The PDK used here is ASAP7 with modified .lib files: the timing, capacitance and power values were changed, while the .lef, .gds and wire RC files are unchanged. All results below are for the modified .lib, and differ from what the original PDK gives.

### src/rtl/lcm_calc_if.sv
// Handshake and result bundle for lcm_calc.
// The gcd signal exists only when LCM_CALC_GCD_PORT_EN is defined.
interface lcm_calc_if #(
  parameter int WIDTH = 7
);
  logic               start;
  logic [WIDTH-1:0]   ia;
  logic [WIDTH-1:0]   ib;
  logic               busy;
  logic               done;
  logic [2*WIDTH-1:0] lcm;
`ifdef LCM_CALC_GCD_PORT_EN
  logic [WIDTH-1:0]   gcd;

  modport master (output start, ia, ib, input busy, done, lcm, gcd);
  modport slave  (input start, ia, ib, output busy, done, lcm, gcd);
`else
  modport master (output start, ia, ib, input busy, done, lcm);
  modport slave  (input start, ia, ib, output busy, done, lcm);
`endif
endinterface

### src/rtl/lcm_calc.sv
// Sequential LCM: binary GCD, restoring divide oa/g, shift-add multiply by ob.
// Optional gcd output register controlled by macro LCM_CALC_GCD_PORT_EN.
module lcm_calc #(
  parameter int WIDTH = 7
) (
  input  logic        clk,
  input  logic        rst_,
  lcm_calc_if.slave   bus
);
  localparam int CW = $clog2(WIDTH + 1);

  typedef enum logic [2:0] {IDLE, GCD, DIV, MUL, DONE} state_t;

  state_t             state_reg;
  logic [WIDTH-1:0]   a_reg, b_reg, oa_reg, ob_reg, g_reg;
  logic [WIDTH-1:0]   rem_reg, dq_reg;
  logic [CW-1:0]      k_reg, cnt_reg;
  logic [2*WIDTH-1:0] mc_reg, acc_reg;
  logic [WIDTH:0]     trial;
  logic [WIDTH:0]     g_ext;

  // Restoring-division trial: shift next dividend bit into the partial remainder.
  assign trial = {rem_reg, dq_reg[WIDTH-1]};
  assign g_ext = {1'b0, g_reg};

  always_ff @(posedge clk) begin
    if (!rst_) begin
      state_reg <= IDLE;
      a_reg     <= '0;
      b_reg     <= '0;
      oa_reg    <= '0;
      ob_reg    <= '0;
      g_reg     <= '0;
      rem_reg   <= '0;
      dq_reg    <= '0;
      k_reg     <= '0;
      cnt_reg   <= '0;
      mc_reg    <= '0;
      acc_reg   <= '0;
      bus.busy  <= 1'b0;
      bus.done  <= 1'b0;
      bus.lcm   <= '0;
`ifdef LCM_CALC_GCD_PORT_EN
      bus.gcd   <= '0;
`endif
    end else begin
      bus.done <= 1'b0;
      case (state_reg)
        IDLE: begin
          if (bus.start) begin
            a_reg    <= bus.ia;
            b_reg    <= bus.ib;
            oa_reg   <= bus.ia;
            ob_reg   <= bus.ib;
            k_reg    <= '0;
            bus.busy <= 1'b1;
            if (bus.ia == '0 || bus.ib == '0) begin
              acc_reg   <= '0;
              g_reg     <= (bus.ia > bus.ib) ? bus.ia : bus.ib;
              state_reg <= DONE;
            end else begin
              state_reg <= GCD;
            end
          end
        end

        GCD: begin
          if (a_reg == b_reg) begin
            g_reg     <= a_reg << k_reg;
            dq_reg    <= oa_reg;
            rem_reg   <= '0;
            cnt_reg   <= '0;
            state_reg <= DIV;
          end else if (!a_reg[0] && !b_reg[0]) begin
            a_reg <= a_reg >> 1;
            b_reg <= b_reg >> 1;
            k_reg <= k_reg + 1'b1;
          end else if (!a_reg[0]) begin
            a_reg <= a_reg >> 1;
          end else if (!b_reg[0]) begin
            b_reg <= b_reg >> 1;
          end else if (a_reg > b_reg) begin
            a_reg <= (a_reg - b_reg) >> 1;
          end else begin
            b_reg <= (b_reg - a_reg) >> 1;
          end
        end

        // dq_reg doubles as dividend shifter and quotient accumulator.
        DIV: begin
          if (trial >= g_ext) begin
            rem_reg <= WIDTH'(trial - g_ext);
            dq_reg  <= {dq_reg[WIDTH-2:0], 1'b1};
          end else begin
            rem_reg <= trial[WIDTH-1:0];
            dq_reg  <= {dq_reg[WIDTH-2:0], 1'b0};
          end
          if (cnt_reg == CW'(WIDTH - 1)) begin
            cnt_reg   <= '0;
            acc_reg   <= '0;
            mc_reg    <= {{WIDTH{1'b0}}, ob_reg};
            state_reg <= MUL;
          end else begin
            cnt_reg <= cnt_reg + 1'b1;
          end
        end

        MUL: begin
          if (dq_reg[0]) begin
            acc_reg <= acc_reg + mc_reg;
          end
          mc_reg <= mc_reg << 1;
          dq_reg <= dq_reg >> 1;
          if (cnt_reg == CW'(WIDTH - 1)) begin
            cnt_reg   <= '0;
            state_reg <= DONE;
          end else begin
            cnt_reg <= cnt_reg + 1'b1;
          end
        end

        DONE: begin
          bus.lcm   <= acc_reg;
`ifdef LCM_CALC_GCD_PORT_EN
          bus.gcd   <= g_reg;
`endif
          bus.done  <= 1'b1;
          bus.busy  <= 1'b0;
          state_reg <= IDLE;
        end

        default: state_reg <= IDLE;
      endcase
    end
  end
endmodule
### src/flat_wrapper.sv
// flat-port wrapper written by rule: the top's interface ports become plain ports
module lcm_calc_flat 
#(
  parameter int WIDTH = 7
)
  (clk, rst_, bus_start, bus_ia, bus_ib, bus_busy, bus_done, bus_lcm);
  lcm_calc_if #(.WIDTH(WIDTH)) bus_i ();
  input  logic clk;
  input  logic rst_;
  input wire logic [$bits(bus_i.start)-1:0] bus_start;
  input wire logic [$bits(bus_i.ia)-1:0] bus_ia;
  input wire logic [$bits(bus_i.ib)-1:0] bus_ib;
  output wire logic [$bits(bus_i.busy)-1:0] bus_busy;
  output wire logic [$bits(bus_i.done)-1:0] bus_done;
  output wire logic [$bits(bus_i.lcm)-1:0] bus_lcm;
  assign bus_i.start = bus_start;
  assign bus_i.ia = bus_ia;
  assign bus_i.ib = bus_ib;
  assign bus_busy = bus_i.busy;
  assign bus_done = bus_i.done;
  assign bus_lcm = bus_i.lcm;
  lcm_calc #(.WIDTH(WIDTH)) u_core (.clk(clk), .rst_(rst_), .bus(bus_i));
endmodule
### config.mk
export PLATFORM = asap7
export DESIGN_NAME = lcm_calc_flat
export DESIGN_NICKNAME = d
export VERILOG_FILES = /design/src/rtl/lcm_calc_if.sv /design/src/rtl/lcm_calc.sv /design/src/flat_wrapper.sv
export SDC_FILE = /design/constraint.sdc
export NUM_CORES = 1
export LEC_CHECK = 0
export BC_NLDM_LIB_FILES = /design/modified/asap7sc7p5t_AO_RVT_FF_nldm_211120.lib /design/modified/asap7sc7p5t_INVBUF_RVT_FF_nldm_220122.lib /design/modified/asap7sc7p5t_OA_RVT_FF_nldm_211120.lib /design/modified/asap7sc7p5t_SIMPLE_RVT_FF_nldm_211120.lib /design/modified/asap7sc7p5t_SEQ_RVT_FF_nldm_220123.lib
export BUFFER_PORTS_ARGS = -buffer_cell BUFx2_ASAP7_75t_R
export CAP_MARGIN = 20
export CORE_MARGIN = 1.5
export CORE_UTILIZATION = 30
export CORNER = BC
export DETAILED_ROUTE_END_ITERATION = 8
export HOLD_SLACK_MARGIN = 12.0
export SYNTH_ARGS = -nofsm -noshare
export SYNTH_HDL_FRONTEND = slang
export SYNTH_SLANG_ARGS = --single-unit
export TNS_END_PERCENT = 1
### constraint.sdc
# times in ps, capacitances in fF
create_clock -name clk -period 230 [get_ports clk]
set_clock_uncertainty 5 [all_clocks]
set_input_delay 0 -clock clk [delete_from_list [all_inputs] [get_ports clk]]
set_output_delay 0 -clock clk [all_outputs]
set_load 0.5 [all_outputs]
### asap7_excerpts/config.mk
# From asap7/config.mk (excerpt)
# The design's config.mk overrides what is set with ?=.
export DONT_USE_CELLS          = *x1p*_ASAP7* *xp*_ASAP7*
export DONT_USE_CELLS          += SDF* ICG*
export MIN_ROUTING_LAYER       ?= M2
export MIN_CLK_ROUTING_LAYER   ?= M4
export MAX_ROUTING_LAYER       ?= M7
### asap7_excerpts/tech.lef
# From asap7/lef/asap7_tech_1x_201209.lef (excerpt)
LAYER M1
  TYPE ROUTING ;
  DIRECTION VERTICAL ;
  PITCH 0.036 ;
  WIDTH 0.018 ;
END M1
LAYER M2
  TYPE ROUTING ;
  DIRECTION HORIZONTAL ;
  WIDTH 0.018 ;
  PITCH 0.045 0.036 ;
END M2
LAYER M3
  TYPE ROUTING ;
  DIRECTION VERTICAL ;
  PITCH 0.036 ;
  WIDTH 0.018 ;
END M3
LAYER M4
  TYPE ROUTING ;
  DIRECTION HORIZONTAL ;
  PITCH 0.048 ;
  WIDTH 0.024 ;
END M4
LAYER M5
  TYPE ROUTING ;
  DIRECTION VERTICAL ;
  PITCH 0.048 ;
  WIDTH 0.024 ;
END M5
LAYER M6
  TYPE ROUTING ;
  DIRECTION HORIZONTAL ;
  PITCH 0.064 ;
  WIDTH 0.032 ;
END M6
LAYER M7
  TYPE ROUTING ;
  DIRECTION VERTICAL ;
  PITCH 0.064 ;
  WIDTH 0.032 ;
  TYPE ROUTING ;
  DIRECTION VERTICAL ;
END M7
# From asap7/lef/asap7sc7p5t_28_R_1x_220121a.lef (excerpt)
SITE asap7sc7p5t
  CLASS CORE ;
  SIZE 0.054 BY 0.270 ;
END asap7sc7p5t
### asap7_excerpts/setRC.tcl
# From asap7/setRC.tcl (excerpt)
# Resistance in kohm and capacitance in fF, per um of wire. Final timing uses extracted values instead.
set_layer_rc -layer M2 -resistance 4.62311E-02 -capacitance 1.84542E-01
set_layer_rc -layer M3 -resistance 3.63251E-02 -capacitance 1.53955E-01
set_layer_rc -layer M4 -resistance 2.03083E-02 -capacitance 1.89434E-01
set_layer_rc -layer M5 -resistance 1.93005E-02 -capacitance 1.71593E-01
set_layer_rc -layer M6 -resistance 1.18619E-02 -capacitance 1.76146E-01
set_layer_rc -layer M7 -resistance 1.25311E-02 -capacitance 1.47030E-01
set_wire_rc -signal -resistance 3.23151E-02 -capacitance 1.73323E-01
set_wire_rc -clock -resistance 5.13971E-02 -capacitance 1.44549E-01
### asap7_excerpts/modified/cells.lib
/* Modified .lib (not the original ASAP7 values) */
/* Excerpt of the modified library that the flow read. It holds, for a selection of cell families,
   the type with the most instances after synthesis of run 1. It also covers part of the worst setup
   path after layout of run 1. Delay tables are given for some arcs of that path, cut to the rows
   and columns near its slews and loads. Where several tables fit an arc's edges, the slowest sets
   its delay; tables that set no delay on this path are left out. The other tables are samples, cut
   to their first index points. Units and nominal conditions, the same in each file, are given once.
   Everything else is left out. */
/* /design/modified/asap7sc7p5t_AO_RVT_FF_nldm_211120.lib (modified) */
library (asap7sc7p5t_AO_RVT_FF_nldm_211120) {
  delay_model : table_lookup;
  capacitive_load_unit (1,ff);
  leakage_power_unit : "1pW";
  time_unit : "1ps";
  voltage_unit : "1V";
  input_threshold_pct_fall : 50;
  input_threshold_pct_rise : 50;
  nom_voltage : 0.77;
  output_threshold_pct_fall : 50;
  output_threshold_pct_rise : 50;
  slew_lower_threshold_pct_fall : 10;
  slew_lower_threshold_pct_rise : 10;
  slew_upper_threshold_pct_fall : 90;
  slew_upper_threshold_pct_rise : 90;
  lu_table_template (delay_template_7x7_x1) {
    variable_1 : input_net_transition;
    variable_2 : total_output_net_capacitance;
  }
  cell (AO21x1_ASAP7_75t_R) {
    area : 0.08748;
    leakage_power () {
      value : 49.2091;
    }
    pin (Y) {
      direction : output;
      function : "(A1 * A2) + (B)";
    }
    pin (A1) {
      direction : input;
      capacitance : 0.682009;
    }
    pin (A2) {
      direction : input;
      capacitance : 0.69759;
    }
    pin (B) {
      direction : input;
      capacitance : 0.697909;
    }
  }
  cell (AOI211x1_ASAP7_75t_R) {
    area : 0.17496;
    pin (Y) {
      direction : output;
      function : "(!A1 * !B * !C) + (!A2 * !B * !C)";
      timing () {
        related_pin : "B";
        timing_sense : negative_unate;
        timing_type : combinational;
        when : "(!A1 * A2 * !C)";
        cell_rise (delay_template_7x7_x1) {
          index_1 ("5, 10");
          index_2 ("0.72, 1.44");
          values ( \
            "7.56845, 9.833", \
            "8.49301, 10.7707" \
          );
        }
      }
    }
    pin (A1) {
      direction : input;
      capacitance : 1.00735;
    }
    pin (A2) {
      direction : input;
      capacitance : 1.0967;
    }
    pin (B) {
      direction : input;
      capacitance : 1.07258;
    }
    pin (C) {
      direction : input;
      capacitance : 1.16565;
    }
  }
  cell (AOI21x1_ASAP7_75t_R) {
    area : 0.11664;
    pin (Y) {
      direction : output;
      function : "(!A1 * !B) + (!A2 * !B)";
      timing () {
        related_pin : "B";
        timing_sense : negative_unate;
        timing_type : combinational;
        when : "(A1 * !A2)";
        cell_fall (delay_template_7x7_x1) {
          index_1 ("10, 20, 40, 80");
          index_2 ("1.44, 2.88");
          values ( \
            "6.57886, 8.74014", \
            "8.33774, 11.0695", \
            "10.6576, 14.313", \
            "13.651, 18.2961" \
          );
        }
      }
    }
    pin (A1) {
      direction : input;
      capacitance : 1.36377;
    }
    pin (A2) {
      direction : input;
      capacitance : 1.19875;
    }
    pin (B) {
      direction : input;
      capacitance : 1.36578;
    }
  }
}
/* /design/modified/asap7sc7p5t_INVBUF_RVT_FF_nldm_220122.lib (modified) */
library (asap7sc7p5t_INVBUF_RVT_FF_nldm_211120) {
  lu_table_template (delay_template_7x7_x1) {
    variable_1 : input_net_transition;
    variable_2 : total_output_net_capacitance;
  }
  cell (BUFx2_ASAP7_75t_R) {
    area : 0.0729;
    leakage_power () {
      value : 59.1454;
    }
    pin (Y) {
      direction : output;
      function : "A";
      timing () {
        related_pin : "A";
        timing_sense : positive_unate;
        timing_type : combinational;
        cell_rise (delay_template_7x7_x1) {
          index_1 ("10, 20, 40");
          index_2 ("1.44, 2.88");
          values ( \
            "15.6688, 18.1833", \
            "18.6474, 21.1462", \
            "22.6913, 25.2706" \
          );
        }
      }
    }
    pin (A) {
      direction : input;
      capacitance : 0.467404;
    }
  }
  cell (INVx1_ASAP7_75t_R) {
    area : 0.04374;
    leakage_power () {
      value : 19.2436;
    }
    pin (Y) {
      direction : output;
      function : "!A";
      timing () {
        related_pin : "A";
        timing_sense : negative_unate;
        timing_type : combinational;
        cell_rise (delay_template_7x7_x1) {
          index_1 ("5, 10");
          index_2 ("0.72, 1.44, 2.88");
          values ( \
            "3.55216, 4.90282, 7.54763", \
            "4.56302, 6.05296, 8.68586" \
          );
        }
      }
    }
    pin (A) {
      direction : input;
      capacitance : 0.690553;
    }
  }
}
/* /design/modified/asap7sc7p5t_OA_RVT_FF_nldm_211120.lib (modified) */
library (asap7sc7p5t_OA_RVT_FF_nldm_211120) {
  lu_table_template (delay_template_7x7_x1) {
    variable_1 : input_net_transition;
    variable_2 : total_output_net_capacitance;
  }
  power_lut_template (power_template_7x7_x1) {
    variable_1 : input_transition_time;
    variable_2 : total_output_net_capacitance;
  }
  cell (OA211x2_ASAP7_75t_R) {
    area : 0.11664;
    leakage_power () {
      value : 50.5402;
    }
    pin (Y) {
      direction : output;
      function : "(A1 * B * C) + (A2 * B * C)";
      internal_power () {
        related_pin : "C";
        when : "(!A1 * A2 * B)";
        rise_power (power_template_7x7_x1) {
          index_1 ("5, 10");
          index_2 ("1.44, 2.88");
          values ( \
            "0.135448, 0.138989", \
            "0.134192, 0.137613" \
          );
        }
      }
    }
    pin (A1) {
      direction : input;
      capacitance : 0.416698;
    }
    pin (A2) {
      direction : input;
      capacitance : 0.439223;
    }
    pin (B) {
      direction : input;
      capacitance : 0.336503;
    }
    pin (C) {
      direction : input;
      capacitance : 0.344391;
    }
  }
  cell (OA21x2_ASAP7_75t_R) {
    area : 0.10206;
    pin (Y) {
      direction : output;
      function : "(A1 * B) + (A2 * B)";
      timing () {
        related_pin : "A1";
        timing_sense : positive_unate;
        timing_type : combinational;
        cell_fall (delay_template_7x7_x1) {
          index_1 ("10, 20");
          index_2 ("5.76, 11.52");
          values ( \
            "20.7115, 26.7984", \
            "22.527, 28.5628" \
          );
        }
      }
    }
    pin (A1) {
      direction : input;
      capacitance : 0.476135;
    }
    pin (A2) {
      direction : input;
      capacitance : 0.499337;
    }
    pin (B) {
      direction : input;
      capacitance : 0.489967;
    }
  }
}
/* /design/modified/asap7sc7p5t_SIMPLE_RVT_FF_nldm_211120.lib (modified) */
library (asap7sc7p5t_SIMPLE_RVT_FF_nldm_250407) {
  lu_table_template (delay_template_7x7) {
    variable_1 : input_net_transition;
    variable_2 : total_output_net_capacitance;
  }
  power_lut_template (power_template_7x7) {
    variable_1 : input_transition_time;
    variable_2 : total_output_net_capacitance;
  }
  cell (AND2x2_ASAP7_75t_R) {
    area : 0.08748;
    cell_leakage_power : 56.6615;
    leakage_power () {
      value : 56.6615;
    }
    pin (Y) {
      direction : output;
      function : "(A * B)";
      timing () {
        related_pin : "B";
        timing_sense : positive_unate;
        timing_type : combinational;
        cell_fall (delay_template_7x7) {
          index_1 ("10, 20");
          index_2 ("2.88, 5.76, 11.52");
          values ( \
            "11.4015, 13.8488, 18.3133", \
            "13.4385, 15.8966, 20.3556" \
          );
        }
      }
    }
    pin (A) {
      direction : input;
      capacitance : 0.610769;
    }
    pin (B) {
      direction : input;
      capacitance : 0.623172;
    }
  }
  cell (MAJx2_ASAP7_75t_R) {
    area : 0.13122;
    cell_leakage_power : 129.735;
    leakage_power () {
      value : 129.735;
    }
    pin (Y) {
      direction : output;
      function : "(A * B) + (A * C) + (B * C)";
      timing () {
        related_pin : "A";
        timing_sense : positive_unate;
        timing_type : combinational;
        cell_rise (delay_template_7x7) {
          index_1 ("5, 10, 20");
          index_2 ("1.44, 2.88");
          values ( \
            "12.5593, 14.5024", \
            "13.6509, 15.591", \
            "15.8102, 17.7445" \
          );
        }
      }
    }
    pin (A) {
      direction : input;
      capacitance : 0.514869;
    }
    pin (B) {
      direction : input;
      capacitance : 0.975546;
    }
    pin (C) {
      direction : input;
      capacitance : 0.840107;
    }
  }
  cell (NAND2x1_ASAP7_75t_R) {
    area : 0.08748;
    cell_leakage_power : 52.5764;
    leakage_power () {
      value : 52.5764;
    }
    pin (Y) {
      direction : output;
      function : "(!A) + (!B)";
      timing () {
        related_pin : "A";
        timing_sense : negative_unate;
        timing_type : combinational;
        cell_rise (delay_template_7x7) {
          index_1 ("5, 10, 20");
          index_2 ("0.72, 1.44");
          values ( \
            "6.9019, 8.68391", \
            "8.36064, 10.1533", \
            "10.9419, 13.0749" \
          );
        }
      }
      internal_power () {
        related_pin : "B";
        rise_power (power_template_7x7) {
          index_1 ("5, 10");
          index_2 ("0.72, 1.44, 2.88");
          values ( \
            "0.181294, 0.198213, 0.213694", \
            "0.165351, 0.18003, 0.197104" \
          );
        }
      }
    }
    pin (A) {
      direction : input;
      capacitance : 0.820025;
    }
    pin (B) {
      direction : input;
      capacitance : 0.821218;
    }
  }
  cell (NOR2x1_ASAP7_75t_R) {
    area : 0.08748;
    cell_leakage_power : 45.4142;
    leakage_power () {
      value : 45.4142;
    }
    pin (Y) {
      direction : output;
      function : "(!A * !B)";
      timing () {
        related_pin : "A";
        timing_sense : negative_unate;
        timing_type : combinational;
        cell_rise (delay_template_7x7) {
          index_1 ("5, 10, 20");
          index_2 ("0.72, 1.44, 2.88");
          values ( \
            "5.83477, 7.45926, 10.6366", \
            "6.88282, 8.55916, 11.7524", \
            "8.23304, 10.2317, 13.7799" \
          );
        }
      }
    }
    pin (A) {
      direction : input;
      capacitance : 0.81708;
    }
    pin (B) {
      direction : input;
      capacitance : 0.828143;
    }
  }
  cell (OR3x1_ASAP7_75t_R) {
    area : 0.08748;
    cell_leakage_power : 33.4911;
    leakage_power () {
      value : 33.4911;
    }
    pin (Y) {
      direction : output;
      function : "(A) + (B) + (C)";
      timing () {
        related_pin : "A";
        timing_sense : positive_unate;
        timing_type : combinational;
        cell_rise (delay_template_7x7) {
          index_1 ("5, 10");
          index_2 ("0.72, 1.44");
          values ( \
            "7.38929, 8.92891", \
            "8.43023, 9.9718" \
          );
        }
      }
    }
    pin (A) {
      direction : input;
      capacitance : 0.529493;
    }
    pin (B) {
      direction : input;
      capacitance : 0.496681;
    }
    pin (C) {
      direction : input;
      capacitance : 0.523477;
    }
  }
  cell (XNOR2x2_ASAP7_75t_R) {
    area : 0.16038;
    cell_leakage_power : 98.7936;
    leakage_power () {
      value : 98.7936;
    }
    pin (Y) {
      direction : output;
      function : "(A * B) + (!A * !B)";
      timing () {
        related_pin : "A";
        timing_sense : non_unate;
        timing_type : combinational;
        cell_rise (delay_template_7x7) {
          index_1 ("10, 20, 40");
          index_2 ("1.44, 2.88, 5.76");
          values ( \
            "21.234, 23.4386, 27.3833", \
            "23.1955, 25.3973, 29.3522", \
            "26.0184, 28.2199, 32.1733" \
          );
        }
      }
    }
    pin (A) {
      direction : input;
      capacitance : 0.822502;
    }
    pin (B) {
      direction : input;
      capacitance : 0.770898;
    }
  }
}
/* /design/modified/asap7sc7p5t_SEQ_RVT_FF_nldm_220123.lib (modified) */
library (asap7sc7p5t_SEQ_RVT_FF_nldm_220123) {
  lu_table_template (delay_template_7x7) {
    variable_1 : input_net_transition;
    variable_2 : total_output_net_capacitance;
  }
  power_lut_template (passive_power_template_7x1) {
    variable_1 : input_transition_time;
  }
  cell (DFFHQNx1_ASAP7_75t_R) {
    area : 0.2916;
    leakage_power () {
      value : 110.01;
    }
    pin (QN) {
      direction : output;
      function : "IQN";
      timing () {
        related_pin : "CLK";
        timing_sense : non_unate;
        timing_type : rising_edge;
        cell_rise (delay_template_7x7) {
          index_1 ("10, 20, 40");
          index_2 ("1.44, 2.88, 5.76");
          values ( \
            "29.3507, 33.4949, 40.4391", \
            "31.331, 35.4697, 42.3995", \
            "34.152, 38.2893, 45.2183" \
          );
        }
      }
    }
    pin (CLK) {
      direction : input;
      capacitance : 0.459369;
      internal_power () {
        when : "(!D * !QN)";
        fall_power (passive_power_template_7x1) {
          index_1 ("5, 10, 20");
          values ( \
            "0.489058, 0.485111, 0.481597" \
          );
        }
      }
    }
    pin (D) {
      direction : input;
      capacitance : 0.546788;
    }
    ff (IQN,IQNN) {
      clocked_on : "CLK";
      next_state : "!D";
    }
  }
}
(results with the modified .lib)
======== Use of the excerpt's cells after synthesis of run 1 ========
cells by type
  cell type         count  area (sq um)
  DFFHQNx1          102    29.743
  INVx1             90     3.937
  BUFx2             69     5.030
  OA211x2           62     7.232
  NAND2x1           61     5.336
  AO21x1            53     4.636
  AND2x2            52     4.549
  OA21x2            39     3.980
  NOR2x1            33     2.887
  OR3x1             32     2.799
  XNOR2x2           26     4.170
  MAJx2             17     2.231
  AOI21x1           14     1.633
  AOI211x1          8      1.400
  other types (31)  227    29.145
  all cells         885    108.708

======== Worst setup path after layout of run 1, arc by arc ========
Extracted parasitics: loads include the wires, and delays are computed at the effective capacitance, not at the whole load.
launch
  path kind ............................... register -> register
  clock arrival at the launching flip-flop .. 56.7 ps
arcs
  cell type  timing arc  edge in and out  wire delay to the input (ps)  slew at the input (ps)  load (fF)  cell delay (ps)  arrival at the output (ps)
  DFFHQNx1   CLK -> QN   rise -> rise     0.0                           26.7                    5.00       41.3             98.0
  XNOR2x2    A -> Y      rise -> rise     0.5                           29.9                    0.83       23.7             122.1
  AND3x1     A -> Y      rise -> rise     0.1                           7.1                     1.32       11.9             134.1
  AND4x1     A -> Y      rise -> rise     0.2                           8.3                     8.56       27.5             161.8
  AOI21x1    B -> Y      rise -> fall     0.4                           37.1                    1.53       10.5             172.8
  AND2x2     B -> Y      fall -> fall     0.1                           13.1                    4.95       13.6             186.4
  OA21x2     A1 -> Y     fall -> fall     0.5                           10.8                    8.38       22.4             209.3
  AO32x1     B1 -> Y     fall -> fall     1.0                           23.5                    0.68       20.8             231.0
  BUFx2      A -> Y      fall -> fall     0.1                           7.1                     1.32       15.1             246.2
  AOI211x1   B -> Y      fall -> rise     0.2                           7.3                     0.55       7.5              253.9
  BUFx2      A -> Y      rise -> rise     0.0                           14.6                    0.70       15.7             269.6
at the end point
  arrival ................................. 269.7 ps
  required time ........................... 275.9 ps
  setup slack ............................. 6.2 ps

(results with the modified .lib)
==> metrics.txt, run 1 <==
M3 WL=1090 um; cell repeated most along the worst path=BUFx2; Crit path arrival time=270 ps; share of layout cells above drive strength 1=43.4%; vias in the first global route=7168; drt wl/cell=2.10 um; CP Launch Type=flop; post-synthesis sequential area ratio=27.4%; crit-path cells=XNOR2x2, AND3x1, AND4x1, AOI21x1, AND2x2, OA21x2, AO32x1, BUFx2, AOI211x1, BUFx2; 1st-iter DRT viols=192; Port Buffers=32; Hold Path Stages=6; I/O pin count=33; WS Path Type=reg -> reg; Slew @ Worst Pin=95.9 ps; area occupied by multi-input gates=about 66 um2; Max-Cap Viols=0; First-pass DRT Iterations=4; Synth Instances=885; overall die width=22.0 um; Fin. Hold Viols=0; core footprint=359 um2; # setup viols final=0; hold endpoint=u_core.a_reg[5]$_SDFFE_PN0P_; R2R cell count=10; share of Yosys cell area claimed by the top area cell type=27.4%; Async SR Flop Fraction=0%; crit-path max cell delay=41 ps; r2r startpoint=u_core.a_reg[1]$_SDFFE_PN0P_; cts bufs inserted=9; Fillers=1678; fmax=4470 MHz; Synth warnings=1; register bit total from synthesis=between 100 and 150; PwrDens=~27000 nW/um2; drt drc=0; Vias=about 8000; FP Rows=70; syn_nets=907; antenna diode count=0; commonest non-fill, non-tap cell in the layout=BUFx2; max-slew violations=0; dpl ws=2.60 ps; commonest cells after routing, fill and taps aside=BUFx2, DFFHQNx1, INVx1, OA211x2, NAND2x1; Synth area leaders=DFFHQNx1, OA211x2, NAND2x1; mapped cell area=109 um2; critical path's slowest cell=DFFHQNx1; Req. time, crit path=276 ps; M2 WL=between 900 and 1000 um; final WL=2270 um; pin count of the biggest net entering global routing=79; Final #Nets=958; setup TNS=0 ps; Netlist cell types=45; Antenna Nets Post-Route=0; die height=22.0 um; GP Congestion=0.545; Layout Cells excl Fill=1081; leading area contributor after synthesis=DFFHQNx1; clock slew at reported path FFs=about 27 ps; Max clock buf depth=2; register area=29.8 um2; LEAKAGE=just under 50 nW; Tmin final=between 200 and 250 ps; routed wl M4=approximately 180 um; crit end category=flop; CTS tree=built; setup ws final=6.20 ps; Final Cycle Share=a little over nine tenths; Clock Latency Late Sink=about 60 ps; Main synth FF type=DFFHQNx1; largest fanout on the critical path=9; gr usage total=5.71%; reg2reg setup slack=between 6 and 7 ps; global-route wire length before repair=3610 um; Post-CTS Setup Bufs=0; Overflow after GRT=0; htree depth=3; Die Area=486 um2; Slew HR=70.0%; HP Class=in -> reg; Initial Utilization=between 30% and 40%; Area Growth Syn to Fin=8.20%; reg2reg end=u_core.b_reg[4]$_SDFFE_PN0P_; Clock Tree Root=BUFx4; RSZ-0062 raised after global routing=no; vias per inst=7.28; syn_area_per_cell=0.123 um2; clk sinks=102; post-placement cell count=983; DP HPWL=approximately 1600 um; Hold Startpoint=bus_ia[5]; Max IR drop VDD=~7.4 mV; status=finished clean
per-stage QoR:
stage          util (%)  hold slack [ps]  cell area, um2  power, mW
6_report           32.7             17.4             118       3.21
5_1_grt            32.7             15.2             118       3.36
4_1_cts            32.7             15.0             118       3.20
3_5_place_dp       30.3             21.1             109       2.76
3_3_place_gp       30.3             20.8             109       2.75
2_1_floorplan         -             3.12             109       2.64
per-layer routing:
| metal | vias to the layer above | part of all wire, % | track usage, % |
|---|---|---|---|
| M4 | 23 | 7.9 | 1.45 |
| M6 | 0 | 0 | 0 |
| M3 | 332 | 48 | 11.1 |
| M5 | 0 | 1.2 | 1.03 |
| M2 | 4390 | 43 | 14.1 |
| M7 | - | 0 | 0 |
| M1 | 3120 | - | - |
worst max path at each step:
| stage | startpoint | slack, ps | to |
|---|---|---|---|
| 2_1_floorplan | u_core.dq_reg[6]$_SDFFE_PN0P_ | 4 | u_core.rem_reg[4]$_SDFFE_PN0P_ |
| 3_3_place_gp | u_core.g_reg[1]$_SDFFE_PN0P_ | 6 | u_core.rem_reg[2]$_SDFFE_PN0P_ |
| 3_5_place_dp | u_core.g_reg[1]$_SDFFE_PN0P_ | 3 | u_core.rem_reg[2]$_SDFFE_PN0P_ |
| 4_1_cts | u_core.g_reg[1]$_SDFFE_PN0P_ | 3 | u_core.rem_reg[2]$_SDFFE_PN0P_ |
| 5_1_grt | u_core.a_reg[1]$_SDFFE_PN0P_ | 0.3 | u_core.b_reg[4]$_SDFFE_PN0P_ |
| 6_report | u_core.a_reg[1]$_SDFFE_PN0P_ | 6 | u_core.b_reg[4]$_SDFFE_PN0P_ |
repair_timing:
item | in CTS | in global routing
endpoints found under the hold margin | 102 | 0
setup endpoints to repair | 0 | 4
resized for setup | 0 | 2
hold buffers | 82 | 0
synthesized netlist by cell type (3+ instances only):
master	count
OA21x2	39
BUFx2	69
AO22x1	7
OAI22x1	24
FAx1	5
OR3x1	32
OR4x1	14
AND2x2	52
XOR2x2	12
XNOR2x2	26
AO21x1	53
INVx1	90
NOR2x1	33
AOI211x1	8
AO31x2	3
BUFx4f	7
DFFHQNx1	102
AND3x1	28
MAJx2	17
AND4x1	6
OA211x2	62
NAND3x1	7
AOI21x1	14
OR2x2	13
OAI21x1	14
OA22x2	8
AOI221x1	4
BUFx6f	9
AO221x1	12
AO32x1	12
BUFx3	17
NAND2x1	61
XNOR2x1	6
kinds of logic (layout without fill, tap and decap cells):
family / Yosys count / in the layout / share of synthesized area (%)
buffers and inverters: 196 / 252 / 12.0
AO/OA/AOI/OAI: 269 / 269 / 29.8
adder cells (fa/ha/maj): 22 / 22 / 2.99
AND/OR/NAND/NOR: 252 / 252 / 21.3
flip-flops: 102 / 102 / 27.4
XOR/XNOR: 44 / 44 / 6.57
report_power, final:
group	switching, mW	internal [mW]
Sequential	0.160	0.629
Clock	0.271	0.109
Combinational	1.17	0.877
Total	1.60	1.62
critical path: cells and delay by family, from the launching register on:
family,cells,cell delay [ps]
compound gates,4,61
flops,1,41
buf+inv,2,31
simple gates,3,53
xor+xnor,1,24
final cells by class:
cell class / instances / area share, %
inverters: 92 / 3.45
flip-flops and latches: 102 / 25.3
multi-input cells: 587 / 56.1
repair buffers: 144 / 9.35
well taps: 140 / 3.47
clock buffers: 9 / 0.781
clock inverters: 7 / 1.60
(Power assumes the default switching activity.)
==> inputs of run 2 (changes only) <==
Settings changed: ABC_AREA set to 1, GPL_ROUTABILITY_DRIVEN set to 0.
(results with the modified .lib)
==> metrics.txt, run 2 <==
Final #Nets=1032; drt wl/cell=1.94 um; htree depth=3; max-slew violations=0; PwrDens=29800 nW/um2; Crit path arrival time=244 ps; HP Class=in -> reg; design area=119 um2; I/O pin count=33; Main synth FF type=DFFHQNx1; overall die width=between 20 and 25 um; Synth warnings=1; post-placement cell count=1049; leading area contributor after synthesis=DFFHQNx1; syn_nets=925; Req. time, crit path=~270 ps; Vias=7688; final WL=~2200 um; R2R cell count=12; 1st-iter DRT viols=~150; # setup viols final=0; Antenna Nets Post-Route=0; CTS tree=built; Max IR drop VDD=around 6 mV; global-route wire length before repair=3580 um; Overflow after GRT=0; vias per inst=6.67; crit-path max cell delay=39 ps; Clock Tree Root=BUFx4; clk sinks=between 100 and 150; DP HPWL=1700 um; Synth area leaders=DFFHQNx1, AOI21x1, NOR2x1; Async SR Flop Fraction=0%; LEAKAGE=approximately 49 nW; commonest non-fill, non-tap cell in the layout=INVx1; critical path's slowest cell=DFFHQNx1; Hold Startpoint=rst_; commonest cells after routing, fill and taps aside=INVx1, BUFx2, DFFHQNx1, NOR2x1, NAND2x1; status=finished clean; Tmin final=just over 200 ps; syn_area_per_cell=around 0.12 um2; RSZ-0062 raised after global routing=no; placed cell area=111 um2; CP startpoint=u_core.a_reg[4]$_SDFFE_PN0P_; Slew @ Worst Pin=75.0 ps; Fin. Hold Viols=0; FP Rows=69; First-pass DRT Iterations=4; mapped cell area=106 um2; Max-Cap Viols=0; share of Yosys cell area claimed by the top area cell type=between 20 and 30%; fmax=4970 MHz; Initial Utilization=30.4%; crit end category=flop; most frequent cell after synthesis=INVx1; setup TNS=0 ps; post-synthesis sequential area ratio=about 28%; Post-CTS Setup Bufs=0; gr usage total=under 10%; Max clock buf depth=2; WS Path Type=reg -> reg; pin count of the biggest net entering global routing=23; Final Cycle Share=87.5%; Post-CTS Resized=0; die height=21.8 um; most frequent cells after synthesis=INVx1, DFFHQNx1, NOR2x1; largest fanout on the critical path=9; Area Growth Syn to Fin=11.9%; Netlist cell types=37; clock slew at reported path FFs=23 ps; core footprint=350 um2; crit-path cells=INVx1, NAND2x1, NAND2x1, NOR2x2, NAND2x2, NOR2x2, NAND2x2, AOI21x1, INVx2, AO21x1, AOI21x1, BUFx2; vias in the first global route=7030; r2r startpoint=u_core.a_reg[4]$_SDFFE_PN0P_; cts bufs inserted=9; Port Buffers=32; share of layout cells above drive strength 1=33.2%; Synth Instances=between 900 and 1000; drt drc=0; Clock Latency Late Sink=54 ps; Layout Cells excl Fill=1153; Slew HR=76.6%; Die Area=477 um2; register bit total from synthesis=slightly above 100; hold_buf cts=88; antenna diode count=0; Hold Path Stages=6; CP Launch Type=flop
## run 2: cell types whose count changed in the layout (fill, tap and decap cells not counted), sizes merged, moves of 26 or more
cell   previous run  this run
AOI21            14        80
NOR2             33        93
OA211            62         7
OAI21            14        55
INV              94       133
OR3              34         5
NAND2            61        88
XNOR2            32         6
## run 2: report_power, final
part | internal, mW | leakage, nW | switching [mW]
combinational | 0.774 | 36.3 | 1.56
clock | 0.153 | 0.990 | 0.215
sequential | 0.641 | 12.2 | 0.204
## run 2: layout make-up
| class | instances | area, um2 |
|---|---|---|
| fillers | 1640 | 231 |
| multi-input cells | 634 | 67.7 |
| flip-flops and latches | 102 | 29.7 |
| repair buffers | 134 | 10.0 |
| inverters | 129 | 5.73 |
| well taps | 138 | 4.02 |
| clock buffers | 12 | 1.55 |
| clock inverters | 4 | 0.306 |
## run 2: cells by family (layout without fill, tap and decap cells)
family / Yosys count / in the layout / synth area share (%)
AOI/OAI and AO/OA: 301 / 301 / 31.2
xor gates and xnor gates: 39 / 39 / 5.90
adders and majority gates: 14 / 14 / 2.07
buffers and inverters: 167 / 279 / 8.46
DFF: 102 / 102 / 27.9
and+or+nand+nor: 280 / 280 / 24.5
## run 2: metal layers
layer	GRT usage [%]	vias up	wire length [um]
M7	0	-	0
M3	11.5	298	1100
M6	0	0	0
M5	0.760	0	21
M2	14.0	4208	956
M4	1.54	26	156
M1	-	3156	-
## run 2: path summary, 6_finish.rpt
check,endpoint,slack [ps]
worst max-delay path,u_core.g_reg[2]$_SDFFE_PN0P_,29
worst min-delay path,u_core.cnt_reg[0]$_SDFFE_PN0P_,19
worst max register to register,u_core.g_reg[2]$_SDFFE_PN0P_,29
worst min register to register,u_core.oa_reg[1]$_SDFFE_PN0P_,22
## run 2: metrics by stage
step	power [mW]	utilization [%]	hold slack [ps]	setup WS, ps
floorplan	2.90	-	1.22	44.1
global placement	3.12	31.7	21.8	35.5
detailed placement	3.13	31.7	22.2	32.9
CTS	3.56	34.0	16.3	29.9
global route	3.72	34.0	17.8	21.3
finish	3.55	34.0	19.0	28.6
## run 2: critical path: cells and delay by family, from the launching register on
family | cells | cell delay (ps)
buffers and inverters | 3 | 38
AOI/OAI and AO/OA | 3 | 45
DFF | 1 | 39
and+or+nand+nor | 6 | 63
